`src/rtl/stat_seq_ctrl.sv`:
```
`timescale 1ns/1ps
`default_nettype none
// +--------------------------------------------------------------------------+
// | stat_seq_ctrl: tick-paced switch capture and statistics datapath control |
// | Revision: 1.0                                                            |
// +--------------------------------------------------------------------------+
module stat_seq_ctrl #(
  parameter int unsigned TICK_CYCLES = 1_000_000_000,
  parameter int unsigned MAX_N       = 10
) (
  input  logic       clk,
  input  logic       rst_n,
  input  logic [7:0] sw,
  output logic       dp_clr,
  output logic       dp_load,
  output logic [7:0] dp_data,
  output logic       dp_start,
  output logic [1:0] dp_op,
  output logic [7:0] dp_n,
  input  logic       dp_done,
  input  logic [7:0] dp_result,
  output logic [7:0] led,
  output logic [2:0] state_o,
  output logic       busy
);

  localparam int unsigned     CNT_W     = (TICK_CYCLES > 1) ? $clog2(TICK_CYCLES) : 1;
  localparam logic [CNT_W-1:0] TICK_LAST = CNT_W'(TICK_CYCLES - 1);
  localparam logic [7:0]       MAX_N_B   = 8'(MAX_N);

  typedef enum logic [2:0] {
    S_GET_N    = 3'd0,
    S_GET_DATA = 3'd1,
    S_GET_OP   = 3'd2,
    S_WAIT     = 3'd3,
    S_SHOW     = 3'd4,
    S_ERR      = 3'd5
  } state_t;

  state_t           state_q, state_d;
  logic [CNT_W-1:0] cnt_q, cnt_d;
  logic             tick;
  logic [7:0]       n_q, n_d;
  logic [7:0]       idx_q, idx_d;
  logic [7:0]       led_q, led_d;
  logic [7:0]       data_q, data_d;
  logic [1:0]       op_q, op_d;
  logic [7:0]       dpn_q, dpn_d;
  logic             clr_q, clr_d;
  logic             load_q, load_d;
  logic             start_q, start_d;
  logic             busy_q, busy_d;

  // Free-running sample tick; the strobe decodes the terminal count.
  assign tick  = (cnt_q == TICK_LAST);
  assign cnt_d = tick ? '0 : cnt_q + 1'b1;

  always_comb begin
    state_d = state_q;
    n_d     = n_q;
    idx_d   = idx_q;
    led_d   = led_q;
    data_d  = data_q;
    op_d    = op_q;
    dpn_d   = dpn_q;
    clr_d   = 1'b0;
    load_d  = 1'b0;
    start_d = 1'b0;

    case (state_q)
      S_GET_N: begin
        if (tick) begin
          n_d   = sw;
          led_d = sw;
          if ((sw == 8'd0) || (sw > MAX_N_B)) begin
            led_d   = 8'hFF;
            state_d = S_ERR;
          end else begin
            clr_d   = 1'b1;
            idx_d   = 8'd0;
            dpn_d   = sw;
            state_d = S_GET_DATA;
          end
        end
      end
      S_GET_DATA: begin
        if (tick) begin
          load_d = 1'b1;
          data_d = sw;
          led_d  = sw;
          idx_d  = idx_q + 8'd1;
          if (idx_q == (n_q - 8'd1)) begin
            state_d = S_GET_OP;
          end
        end
      end
      S_GET_OP: begin
        if (tick) begin
          op_d    = (sw >= 8'd3) ? 2'd3 : sw[1:0];
          led_d   = sw;
          start_d = 1'b1;
          state_d = S_WAIT;
        end
      end
      // Completion wins over a coincident tick, which is simply dropped.
      S_WAIT: begin
        if (dp_done) begin
          led_d   = dp_result;
          state_d = S_SHOW;
        end
      end
      S_SHOW: begin
        if (tick) begin
          state_d = S_GET_N;
        end
      end
      S_ERR: begin
        led_d = 8'hFF;
        if (tick) begin
          state_d = S_GET_N;
        end
      end
      default: begin
        state_d = S_GET_N;
      end
    endcase

    busy_d = (state_d == S_WAIT);
  end

  always_ff @(posedge clk or negedge rst_n) begin
    if (!rst_n) begin
      state_q <= S_GET_N;
      cnt_q   <= '0;
      n_q     <= 8'd0;
      idx_q   <= 8'd0;
      led_q   <= 8'd0;
      data_q  <= 8'd0;
      op_q    <= 2'd0;
      dpn_q   <= 8'd0;
      clr_q   <= 1'b0;
      load_q  <= 1'b0;
      start_q <= 1'b0;
      busy_q  <= 1'b0;
    end else begin
      state_q <= state_d;
      cnt_q   <= cnt_d;
      n_q     <= n_d;
      idx_q   <= idx_d;
      led_q   <= led_d;
      data_q  <= data_d;
      op_q    <= op_d;
      dpn_q   <= dpn_d;
      clr_q   <= clr_d;
      load_q  <= load_d;
      start_q <= start_d;
      busy_q  <= busy_d;
    end
  end

  assign dp_clr   = clr_q;
  assign dp_load  = load_q;
  assign dp_data  = data_q;
  assign dp_start = start_q;
  assign dp_op    = op_q;
  assign dp_n     = dpn_q;
  assign led      = led_q;
  assign state_o  = state_q;
  assign busy     = busy_q;

endmodule
`default_nettype wire

```
`config.mk`:
```
export PLATFORM = ihp-sg13g2
export DESIGN_NAME = stat_seq_ctrl
export DESIGN_NICKNAME = d
export VERILOG_FILES = /design/src/rtl/stat_seq_ctrl.sv
export SDC_FILE = /design/constraint.sdc
export NUM_CORES = 1
export LEC_CHECK = 0
export BUFFER_PORTS_ARGS = -buffer_cell sg13g2_buf_4
export CAP_MARGIN = 5
export CORE_MARGIN = 20
export CORE_UTILIZATION = 46
export CTS_CLUSTER_SIZE = 6
export DETAILED_ROUTE_END_ITERATION = 16
export PLACE_DENSITY = 0.78
export SYNTH_ARGS = -nofsm -noshare
export SYNTH_HDL_FRONTEND = slang
export SYNTH_SLANG_ARGS = --single-unit
export TNS_END_PERCENT = 100
```
`constraint.sdc`:
```
create_clock -name clk -period 1.9 [get_ports clk]
set_input_delay 0.38 -clock clk [delete_from_list [all_inputs] [get_ports clk]]
set_output_delay 0.38 -clock clk [all_outputs]
set_load 0.05 [all_outputs]
```
; After elaboration in Yosys (flattened, before gate mapping)
; Cells that the tools add are included.
[word_totals]
ff_bits = 79
latchBits = 0
ramBits = 0
romBits = 0
in_bits = 19
out_inout_bits = 33
word_cells = 69
n_memories = 0
[op_classes]
add_sub_neg = 3
mul = 0
n_div = 0
order_cmp = 2
eq_ne = 13
n_shift = 0
mux = 25
bitwise = 1
n_reduce_logical = 13
[ops]
columns = op, n
row1 = 2-to-1 mux 8 bit, 7
row2 = case mux 8 bit (4 select lines), 1
row3 = adder 30 x 1 -> 30 bit (second input constant), 1
row4 = equality test 30 bit (second input constant), 1
row5 = 2-to-1 mux 30 bit, 1
row6 = 2-to-1 mux 3 bit, 7
row7 = case mux 8 bit (2 select lines), 1
row8 = case mux 3 bit (5 select lines), 1
row9 = equality test 3 x 2 -> 1 bit (second input constant), 3
row10 = adder 8 x 1 -> 8 bit (second input constant), 1
row11 = equality test 8 bit, 1
row12 = >= comparator 8 x 2 -> 1 bit (second input constant), 1
row13 = > comparator 8 x 4 -> 1 bit (second input constant), 1
row14 = logical NOT 8 bit, 1
row15 = != test 2 bit (second input constant), 4
row16 = AND reduction 4 bit, 2
row17 = subtractor 8 x 1 -> 8 bit (second input constant), 1
row18 = equality test 3 bit (second input constant), 2
row19 = 2-to-1 mux 1 bit, 6
row20 = AND reduction 2 bit, 3
row21 = nonzero test 4 bit, 1
row22 = OR reduction 2 bit, 2
row23 = equality test 3 x 1 -> 1 bit (second input constant), 1
row24 = logical NOT 3 bit, 1
row25 = other kinds (6), 6

; Depth between registers and ports, before layout
; Gate-level depths: netlist (run 1).
[depth]
ltp_word = 6
mapped_depth = 8
depth_no_buf = 6

; Least setup slack after synthesis (run 1)
; No wires, ideal clock.
[synth_path]
path_type = register to register
start = register cnt_q[17]
end = register dpn_q[0] (netlist: dp_n[0])
setup_ns = 0.123
t_arrival_ns = 1.381
required_ns = 1.777
setup_slack_ns = 0.396
path_stages_with_launch = 8
n_path_buf = 1
synth_period_minus_slack_ns = 1.504
path_cell_list = dfrbpq_1 > and3_1 > and3_1 > and4_1 > buf_2 > nand2_2 > nor4_2 > mux2_1
[synth_between]
elab_chain_cells = 2
[synth_rtl]
columns = element, line
row1 = start: declaration, 41  ; logic [CNT_W-1:0] cnt_q, cnt_d;
row2 = start signal: assignment, 147  ; cnt_q <= cnt_d;
row3 = equality test 30 bit, 55  ; assign tick = (cnt_q == TICK_LAST);
row4 = AND reduction 3 bit (no line), --
row5 = end signal: assignment, 153  ; dpn_q <= dpn_d;
row6 = end: declaration, 48  ; logic [7:0] dpn_q, dpn_d;
; Every way passes these cells.
; A chain may end at the register's enable or synchronous reset.

; Worst setup path in the final report (run 1)
[layout_path]
start = register cnt_q[0]
end = register n_q[2]
[layout_between]
elab_chain_cells = 2
[layout_rtl]
columns = element, line
row1 = equality test 30 bit, 55
row2 = AND reduction 2 bit (no line), --
row3 = end signal: assignment, 148  ; n_q <= n_d;
row4 = end: declaration, 43  ; logic [7:0] n_q, n_d;
; Every way passes these cells.

==> metrics.csv, run 1 <==
metric;value;unit
destination of the critical timing path;n_q[2]$_DFFE_PN0P_;
grt Metal4 use;0.000852;
leakage;461;nW
Synth Cell Area;7110;um2
clock sinks;79;
Rel. slew slack;0.858;
RSZ-0062 raised after global routing;false;
gr ovfl total;0;
Area growth syn-to-layout;18.1;%
number of remaining DRC errors;0;
H-tree levels;4;
CP required;2.11;ns
vias in the first global route;3066;
Routed wire per std cell;27.8;um
final hold violations;0;
Critical Path End Type;flip-flop;
gpl congestion;0.468;
result of the run;complete, but fails checks;
most used routing layer;Metal2;
area share of the largest cell type after synthesis;0.545;
Slew @ Worst Pin;0.357;ns
Metal3 GRT Util;0.0948;
Peak VDD IR;4.28;mV
Finished Layout Cells;467;
n_diodes;0;
Die Ht;164;um
Via Count;3047;
max-fanout violation count;1;
worst hold margin;0.247;ns
die width;164;um
# port buffers;51;
Crit Path Class;flip-flop to flip-flop;
share of cells above drive strength 1;0.163;
Post-synth top flop;dfrbpq_1;
Post-Syn Nets;394;
Reg-to-Reg Start;cnt_q[0]$_DFF_PN0_;
CTS buffer count;17;
Reg-to-Reg End;n_q[2]$_DFFE_PN0P_;
R2R cell count;7;
Synth Register Bits;79;
clock buffer depth;2;
Inst Count DP;449;
violated checks;fanout limit;
GRT Metal2 Usage;0.183;
register area share after synthesis;0.545;
Tmin final;1.66;ns
drt via density;6.52;
slack of the critical path;0.239;ns
final setup fails;0;
Critical Path Source Type;flip-flop;
number of routed nets with antenna violations;0;
clock skew;0.00319;ns
max cap viols;0;
most numerous cell in the Yosys netlist;dfrbpq_1;
initial antenna violation count;0;
DRT iter0 DRCs;184;
DIE AREA;27000;um2
Nets;487;
DP HPWL;10200;um
first-pass GRT wire length;20100;um
GRT Util Overall;0.0670;
leading area contributor after synthesis;dfrbpq_1;
tap cells;0;
Ports;52;
Synth Instances;375;
drt pass-1 iters;6;
core area;15000;um2
utilization after layout;0.560;
pin count of the biggest net entering global routing;17;
Setup WS pre-CTS;0.224;ns
top post-synthesis cells by area;dfrbpq_1 54%, mux2_1 8.9%, xnor2_1 5.1%;
Pwr per Cell Area;404;nW/um2
Clock Root Buffer;buf_4;
WP data arrival;1.87;ns
Setup TNS;0;ns
Worst-Skew Late Latency;0.33;ns
post-synthesis cell type count;31;
Setup Buffers After CTS;0;
final wirelength;13000;um
Hold Buf Count CTS;0;
syn_area_per_cell;19.0;um2
Initial Utilization;0.474;
post-cts resize count;0;
synth warn;1;
FMAX;602;MHz
Hold Crit Class;input pin to asynchronous set/reset pin;
CTS clock-pin slew for the worst setup and hold paths;0.03;ns
commonest cells in the synthesized netlist;79 x dfrbpq_1, 35 x mux2_1, 30 x nor2_1;
reg2reg setup slack;0.24;ns
site row count;32;
Slew Viols, Final;0;
crit share post-route;0.874;
TritonCTS clock tree;done;
Critical Path Source;cnt_q[0]$_DFF_PN0_;
crit path max fanout;6;
## cells in the final DEF, fill, tap and decap left out, types with 5 or more instances in the layout
master / synthesis / final
mux2_1: 35 / 35
a21oi_1: 14 / 14
nor2_1: 30 / 30
dfrbpq_1: 79 / 79
nor3_1: 13 / 13
nand2b_1: 8 / 8
buf_4: 0 / 52
and2_1: 5 / 5
xor2_1: 9 / 9
nor4_1: 8 / 8
and3_1: 5 / 5
inv_1: 12 / 13
buf_1: 7 / 31
nand2_1: 26 / 26
nor2b_1: 7 / 7
buf_8: 1 / 16
o21ai_1: 25 / 25
xnor2_1: 25 / 25
and4_1: 8 / 8
nand3_1: 23 / 23
nand4_1: 10 / 10
## worst max-delay path, cell delays in order, from the launching register on
cell and delay, ns:
dfrbpq_1 0.23, nand4_1 0.26, nor3_2 0.21, nand4_1 0.19, buf_1 0.14, nor3_2 0.13
buf_1 0.18, mux2_1 0.19
## cell type report
type                            instances  area (um2)
Timing Repair Buffer                   85         992
Multi-Input combinational cell        273        3070
Clock buffer                           17         392
Sequential cell                        79        3870
Fill cell                             805        6580
Clock inverter                          1        5.44
Inverter                               12        65.3
## how the worst min path moves through the flow
stage                                   start             endpoint  slack (ns)  cells past startpoint
after floorplan            cnt_q[7]$_DFF_PN0_   cnt_q[7]$_DFF_PN0_        0.26                      1
after global placement     cnt_q[7]$_DFF_PN0_   cnt_q[7]$_DFF_PN0_        0.27                      1
after detailed placement  dp_n[7]$_DFFE_PN0P_  dp_n[7]$_DFFE_PN0P_        0.27                      1
after CTS                               sw[5]   n_q[5]$_DFFE_PN0P_        0.23                      2
after global routing                    rst_n  cnt_q[26]$_DFF_PN0_        0.22                      1
final                                   rst_n  cnt_q[26]$_DFF_PN0_        0.25                      1
## cell families after synthesis
kind of cell              share of synthesized area
buffers and inverters                        0.0235
DFF                                           0.545
AOI/OAI and AO/OA                            0.0643
and+or+nand+nor                               0.209
xor gates and xnor gates                     0.0694
muxes                                        0.0894
## where the power goes
part | internal (W) | total [W] | switching [W]
Clock | 0.000635 | 0.00105 | 0.000409
Combinational | 0.0000440 | 0.000108 | 0.0000638
Sequential | 0.00224 | 0.00224 | 0.00000629
## layer usage
metal / wire length (um) / vias to the layer above / part of all wire
Metal5: 7 / - / 0.00054
Metal4: 355 / 2 / 0.027
Metal3: 5060 / 74 / 0.39
Metal2: 7540 / 1400 / 0.58
Metal1: - / 1571 / -
## flip-flops by register name, indices dropped and copies added (netlist names)
signal	cells
cnt_q	30
dp_data	8
dp_n	8
idx_q	8
led	8
n_q	8
state_o	3
dp_op	2
busy	1
dp_clr	1
dp_load	1
dp_start	1
## per-stage QoR
stage	total power [W]	cell area (um2)
after global placement	0.00237	8000
after CTS	0.00343	8400
after global routing	0.00349	8400
after floorplan	0.00230	7110
after detailed placement	0.00237	8000
final	0.00339	8400
Power figures use the tool's default switching activity.
==> run 2: changes to the inputs <==
--- a/config.mk
+++ b/config.mk
@@ -7,7 +7,7 @@
 export LEC_CHECK = 0
 export BUFFER_PORTS_ARGS = -buffer_cell sg13g2_buf_4
 export CAP_MARGIN = 5
-export CORE_MARGIN = 20
+export CORE_MARGIN = 18
 export CORE_UTILIZATION = 46
 export CTS_CLUSTER_SIZE = 6
 export DETAILED_ROUTE_END_ITERATION = 16
==> run 2 against run 1 <==
The flow still finishes with violations (fanout limit). Sequential power is essentially flat. Count of clock-buffer cells in the layout unchanged. Core utilization decreased by 0.073 points. Die area fell by 4.8%. Register-to-register slack improved by 0.06 ns. Critical path type unchanged. Highest routed layer is now Metal4.
==> metrics.csv, run 2 (synthesized netlist as in run 1, its figures left out) <==
metric;value;unit;change
max-fanout violation count;1;;unchanged
drt via density;6.67;;+2.2%
slack of the critical path;0.297;ns;+0.0582 ns
clock network fraction of total power;0.309;;about the same
Tot Pwr;0.00340;W;about the same
Hold Startpoint;sw[0];;
Peak VDD IR;5.09;mV;+19%
Rel. slew slack;0.785;;-0.0726
Area growth syn-to-layout;18.0;%;
Sw Pwr;0.000482;W;+0.54%
Metal4 Routed Length;306;um;-14%
crit share post-route;0.844;;-0.0306
Setup WS pre-CTS;0.288;ns;+0.0635 ns
site row count;32;;unchanged
CTS clock-pin slew for the worst setup and hold paths;0.03;ns;about the same
GRT Util Overall;0.0719;;+0.00498
final wirelength;13000;um;+0.27%
initial antenna violation count;0;;unchanged
Slew Viols, Final;0;;unchanged
WL Metal3;5220;um;+3.2%
post-cts resize count;0;;unchanged
DRT iter0 DRCs;212;;+15%
DIE AREA;25700;um2;-4.8%
utilization after layout;0.560;;-0.000727
first-pass GRT wire length;21100;um;+5.0%
n_diodes;0;;unchanged
tap cells;0;;unchanged
Reg-to-Reg Start;cnt_q[26]$_DFF_PN0_;;
Initial Utilization;0.474;;unchanged
reg2reg setup slack;0.30;ns;+0.06 ns
Critical Path Source;cnt_q[26]$_DFF_PN0_;;
Pint;0.00291;W;about the same
clock sinks;79;;unchanged
RSZ-0062 raised after global routing;false;;
Critical Path End Type;flip-flop;;
Nets;486;;-0.21%
DP HPWL;10200;um;-0.71%
core area;15000;um2;unchanged
Largest stage delay, worst path;0.23;ns;-0.03 ns
WP data arrival;1.82;ns;-0.05 ns
Tmin final;1.60;ns;-0.0582 ns
final hold violations;0;;unchanged
CTS buffer count;17;;unchanged
Routed wire per std cell;27.9;um;+0.49%
Hold Crit Class;input pin to flip-flop;;
CP required;2.12;ns;about the same
die width;160;um;-2.4%
Clock Root Buffer;buf_4;;
leakage;464;nW;+0.72%
TritonCTS clock tree;done;;
clock buffer depth;2;;unchanged
Crit Path Class;flip-flop to flip-flop;;
crit path cell chain;nand2b_1, nor4_2, and4_1, nand2_2, nor4_2, buf_1, buf_1, nor2_1;;
Pwr per Cell Area;405;nW/um2;+0.19%
crit path max fanout;7;;+1
share of cells above drive strength 1;0.159;;-0.00394
pin count of the biggest net entering global routing;17;;unchanged
vias in the first global route;3162;;+3.1%
switch share;0.142;;+0.000677
worst hold margin;0.251;ns;+0.00443 ns
final setup fails;0;;unchanged
Critical-path top delay cell;and4_1;;
H-tree levels;4;;unchanged
violated checks;fanout limit;;
sequential power share;0.660;;about the same
gr ovfl total;0;;unchanged
commonest non-fill, non-tap cell in the layout;dfrbpq_1;;
Largest Register;cnt_q;;
max reg flops;30;;unchanged
drt pass-1 iters;4;;-2
number of remaining DRC errors;0;;unchanged
FMAX;624;MHz;+3.6%
Setup TNS;0;ns;unchanged
clock skew;0.00341;ns;+0.000222 ns
max cap viols;0;;unchanged
highest-count cells in the layout ignoring fill and taps;79 x dfrbpq_1, 52 x buf_4, 35 x mux2_1, 32 x buf_1, 30 x nor2_1;;
Setup Buffers After CTS;0;;unchanged
Hold Buf Count CTS;0;;unchanged
gpl congestion;0.493;;+5.5%
Ports;52;;unchanged
combinational power share;0.032;;about the same
Die Ht;160;um;-2.4%
Slew @ Worst Pin;0.539;ns;+0.182 ns
# port buffers;51;;unchanged
number of routed nets with antenna violations;0;;unchanged
Worst-Skew Late Latency;0.34;ns;about the same
result of the run;complete, but fails checks;;
Critical Path Source Type;flip-flop;;
DRT Metal2 WL;7480;um;-0.89%
Via Count;3107;;+2.0%
## run 2: cell types whose count changed in the layout (fill, tap and decap cells not counted)
cell,delta
buf_2,-2
buf_1,+1
## run 2: path summary, 6_finish.rpt
check / to / cells after the start
max: idx_q[2]$_DFFE_PN0P_ / 8
min: n_q[0]$_DFFE_PN0P_ / 3
max reg2reg: idx_q[2]$_DFFE_PN0P_ / 8
min reg2reg: dp_n[5]$_DFFE_PN0P_ / 1
max in group asynchronous: idx_q[6]$_DFFE_PN0P_ / 3
min in group asynchronous: cnt_q[12]$_DFF_PN0_ / 2
## run 2: cell type report
| class | count | area, um2 |
|---|---|---|
| Fill cell | 784 | 6600 |
| Clock buffer | 17 | 392 |
| Inverter | 12 | 65.3 |
| Multi-Input combinational cell | 273 | 3070 |
| Sequential cell | 79 | 3870 |
| Clock inverter | 1 | 5.44 |
| Timing Repair Buffer | 84 | 982 |
## run 2: critical path, delay by kind of cell (launching register included)
kind | cells | cell delay, ns
AND/OR/NAND/NOR | 6 | 0.92
buffers and inverters | 2 | 0.38
flip-flops | 1 | 0.19
## run 2: routing by layer
metal,vias up,part of all wire,track usage
Metal5,-,0,0
Metal4,0,0.024,0
Metal3,74,0.40,0.103
Metal2,1461,0.57,0.197
Metal1,1572,-,-
## run 2: power groups by stage
stage | clock, W | sequential [W] | combinational, W
3_3_place_gp | 0 | 0.00226 | 0.000105
6_report | 0.00105 | 0.00224 | 0.000108
5_1_grt | 0.00114 | 0.00224 | 0.000117
3_5_place_dp | 0 | 0.00226 | 0.000108
4_1_cts | 0.00107 | 0.00224 | 0.000108
2_1_floorplan | 0 | 0.00228 | 0.0000209
## run 2: through the flow
stage | cell area [um2] | std cells
2_1_floorplan | 7110 | 375
3_3_place_gp | 7990 | 448
3_5_place_dp | 7990 | 448
4_1_cts | 8380 | 466
5_1_grt | 8380 | 466
6_report | 8380 | 466
==> run 3: changes to the inputs <==
--- a/config.mk
+++ b/config.mk
@@ -5,13 +5,14 @@
 export SDC_FILE = /design/constraint.sdc
 export NUM_CORES = 1
 export LEC_CHECK = 0
+export ABC_AREA = 1
 export BUFFER_PORTS_ARGS = -buffer_cell sg13g2_buf_4
 export CAP_MARGIN = 5
 export CORE_MARGIN = 18
 export CORE_UTILIZATION = 46
 export CTS_CLUSTER_SIZE = 6
 export DETAILED_ROUTE_END_ITERATION = 16
-export PLACE_DENSITY = 0.78
+export PLACE_DENSITY = 0.79
 export SYNTH_ARGS = -nofsm -noshare
 export SYNTH_HDL_FRONTEND = slang
 export SYNTH_SLANG_ARGS = --single-unit
==> constraint.sdc (replaced) <==
create_clock -name clk -period 1.5 [get_ports clk]
set_input_delay 0.3 -clock clk [delete_from_list [all_inputs] [get_ports clk]]
set_output_delay 0.3 -clock clk [all_outputs]
set_load 0.05 [all_outputs]
==> run 3 against run 2 <==
The flow finishes with violations (fanout limit, setup timing). Routed wire length is 9.0% higher. Critical path depth grew 17. Sequential power is 24% higher. Area after synthesis down 6.9%. Worst hold slack got worse by 0.075 ns. Sequential cell count unchanged. Total power increased by 27%. Sequential share of layout area fell by 5.1 points. Non-clock buffer count grew 135. Clock skew up 0.0033 ns. Register-to-register slack got worse by 0.84 ns. Clock power increased by 38%. Highest routed layer is now Metal5.
==> metrics.csv, run 3 <==
metric;value;unit;change
Top cell by count, worst path;buf_1;;
Setup TNS;-6.83;ns;-6.83 ns
result of the run;complete, but fails checks;;
Synth Register Bits;79;;unchanged
TritonCTS clock tree;done;;
commonest non-fill, non-tap cell in the layout;buf_1;;
Largest stage delay, worst path;0.19;ns;-0.04 ns
filler cell count in the final layout;608;;-22%
Post-synth top flop;dfrbpq_1;;
RSZ-0062 raised after global routing;true;;
Worst-Skew Late Latency;0.33;ns;about the same
crit share post-route;1.36;;+0.515
Tmin final;2.04;ns;+0.435 ns
pin count of the biggest net entering global routing;17;;unchanged
final wirelength;14200;um;+9.0%
final hold violations;0;;unchanged
register area share after synthesis;0.585;;+0.0402
Ports;52;;unchanged
WP data arrival;2.24;ns;+0.42 ns
max cap viols;0;;unchanged
Slew @ Worst Pin;0.232;ns;-0.307 ns
Finished Layout Cells;632;;+36%
CTS buffer count;17;;unchanged
H-tree levels;4;;unchanged
syn_area_per_cell;16.9;um2;-11%
Routed wire per std cell;22.4;um;-20%
Inst Count DP;550;;+23%
share of cells above drive strength 1;0.252;;+0.0928
Pint;0.00371;W;+27%
Critical Path Source Type;flip-flop;;
DIE AREA;24300;um2;-5.3%
core area;14000;um2;-6.5%
gr ovfl total;0;;unchanged
reg2reg setup slack;-0.54;ns;-0.84 ns
commonest cells in the synthesized netlist;79 x dfrbpq_1, 52 x inv_1, 45 x nand2_1;;
FMAX;491;MHz;-21%
violated checks;fanout limit, setup timing;;
max reg flops;30;;unchanged
CTS clock-pin slew for the worst setup and hold paths;0.03;ns;about the same
Rel. slew slack;0.908;;+0.122
leakage;368;nW;-21%
n_diodes;0;;unchanged
switch share;0.140;;-0.00188
slack of the critical path;-0.538;ns;-0.835 ns
clock buffer depth;2;;unchanged
top post-synthesis cells by area;dfrbpq_1 58%, nand2_1 4.9%, o21ai_1 4.4%;;
Synth Instances;391;;+4.3%
first-pass GRT wire length;21700;um;+2.9%
Post-Syn Nets;410;;+4.1%
highest-count cells in the layout ignoring fill and taps;149 x buf_1, 76 x dfrbpq_1, 61 x buf_4, 47 x inv_1, 37 x nand2_1;;
Crit Path Class;flip-flop to flip-flop;;
die width;156;um;-2.7%
initial antenna violation count;0;;unchanged
site row count;31;;-3.1%
tap cells;0;;unchanged
sequential power share;0.642;;-0.018
Layout Cell Area excl Fill;9440;um2;+13%
Initial Utilization;0.473;;-0.00184
Reg-to-Reg Start;cnt_q[0]$_DFF_PN0_;;
clock skew;0.00676;ns;+0.00335 ns
worst hold margin;0.176;ns;-0.0748 ns
Reg-to-Reg End;cnt_q[1]$_DFF_PN0_;;
vias in the first global route;3483;;+10%
synth warn;1;;unchanged
drt pass-1 iters;4;;unchanged
crit path max fanout;2;;-5
number of remaining DRC errors;0;;unchanged
max-fanout violation count;1;;unchanged
Critical Path End Type;flip-flop;;
Area growth syn-to-layout;42.7;%;
Sw Pwr;0.000604;W;+25%
Clock Root Buffer;buf_4;;
DRT iter0 DRCs;285;;+34%
Pwr per Cell Area;457;nW/um2;+13%
placed cell areas;8230;um2;+3.1%
number of routed nets with antenna violations;0;;unchanged
# port buffers;51;;unchanged
most numerous cell in the Yosys netlist;dfrbpq_1;;
Die Ht;156;um;-2.7%
clock sinks;79;;unchanged
Largest Register;cnt_q;;
combinational power share;0.021;;-0.011
Synth Cell Area;6620;um2;-6.9%
DP HPWL;10200;um;+0.64%
R2R cell count;25;;+17
final setup fails;52;;+52
post-synthesis cell type count;26;;-16%
Nets;639;;+31%
Setup WS pre-CTS;-0.380;ns;-0.667 ns
Peak VDD IR;9.62;mV;+89%
Critical-path top delay cell;dfrbpq_2;;
Slew Viols, Final;0;;unchanged
area share of the largest cell type after synthesis;0.585;;+0.0402
GRT Util Overall;0.0778;;+0.00581
leading area contributor after synthesis;dfrbpq_1;;
clock network fraction of total power;0.337;;+0.028
Via Count;3588;;+15%
Hold Crit Class;input pin to asynchronous set/reset pin;;
drt via density;5.68;;-15%
gpl congestion;0.540;;+9.4%
CP required;1.71;ns;-0.41 ns
## run 3: changes by cell type in the layout (fill, tap and decap cells not counted), sizes merged, moves of 11 or more
cell   delta
inv      +41
nand2    +21
nand3    -12
mux2     -35
buf     +148
nor3     +13
xnor2    -11
## run 3: layout make-up
| cell class | count | area, um2 | area share |
|---|---|---|---|
| Sequential cell | 79 | 3880 | 0.410 |
| Timing Repair Buffer | 219 | 2200 | 0.233 |
| Clock inverter | 1 | 5.44 | 0.000576 |
| Clock buffer | 30 | 486 | 0.0515 |
| Multi-Input combinational cell | 250 | 2570 | 0.273 |
| Inverter | 53 | 305 | 0.0323 |
## run 3: layer usage
metal,up-vias,routed length (um),track usage
Metal4,8,656,0.00435
Metal1,1843,-,-
Metal2,1612,7570,0.195
Metal3,125,5890,0.120
Metal5,-,56,0.00118
## run 3: cells by family (layout without fill, tap and decap cells)
kind of cell	Yosys count	count (layout)	share of synthesized area
AO/OA/AOI/OAI	60	60	0.0891
XOR/XNOR	21	21	0.0461
buffers and inverters	62	303	0.0537
flip-flops	79	79	0.585
AND/OR/NAND/NOR	169	169	0.226
## run 3: power groups by stage
stage | clock network [W] | logic (W) | registers, W
6_report | 0.00145 | 0.0000903 | 0.00277
5_1_grt | 0.00156 | 0.0000981 | 0.00277
3_3_place_gp | 0 | 0.0000873 | 0.00280
3_5_place_dp | 0 | 0.0000890 | 0.00280
2_1_floorplan | 0 | 0.00000993 | 0.00280
4_1_cts | 0.00148 | 0.0000899 | 0.00277
## run 3: repair_timing
item / in CTS / in global routing
setup buffers: 11 / 44
gates resized for setup: 15 / 56
setup endpoints to repair: 25 / 64
pin swaps: 8 / 22
hold buffers: 0 / 0
cloned: 0 / 0
## run 3: per-stage QoR
step / utilization / total power [W]
after floorplan: - / 0.00281
after global placement: 0.588 / 0.00288
after detailed placement: 0.588 / 0.00289
after CTS: 0.634 / 0.00434
after global routing: 0.674 / 0.00443
final: 0.674 / 0.00431
## run 3: worst max path at each step
| stage | from | endpoint | slack [ns] | depth (start not counted) |
|---|---|---|---|---|
| after global routing | cnt_q[0]$_DFF_PN0_ | cnt_q[1]$_DFF_PN0_ | -0.66 | 25 |
| after detailed placement | cnt_q[1]$_DFF_PN0_ | cnt_q[29]$_DFF_PN0_ | -0.38 | 14 |
| after global placement | sw[4] | idx_q[7]$_DFFE_PN0P_ | -0.32 | 15 |
| after floorplan | cnt_q[0]$_DFF_PN0_ | cnt_q[26]$_DFF_PN0_ | -0.58 | 13 |
| after CTS | cnt_q[0]$_DFF_PN0_ | cnt_q[29]$_DFF_PN0_ | -0.37 | 15 |
| final | cnt_q[0]$_DFF_PN0_ | cnt_q[1]$_DFF_PN0_ | -0.54 | 25 |
## run 3: critical path: cells and delay by family (launching register included)
kind / cells / cell delay [ns]
XOR/XNOR: 1 / 0.09
buffers and inverters: 24 / 1.65
flip-flops: 1 / 0.19
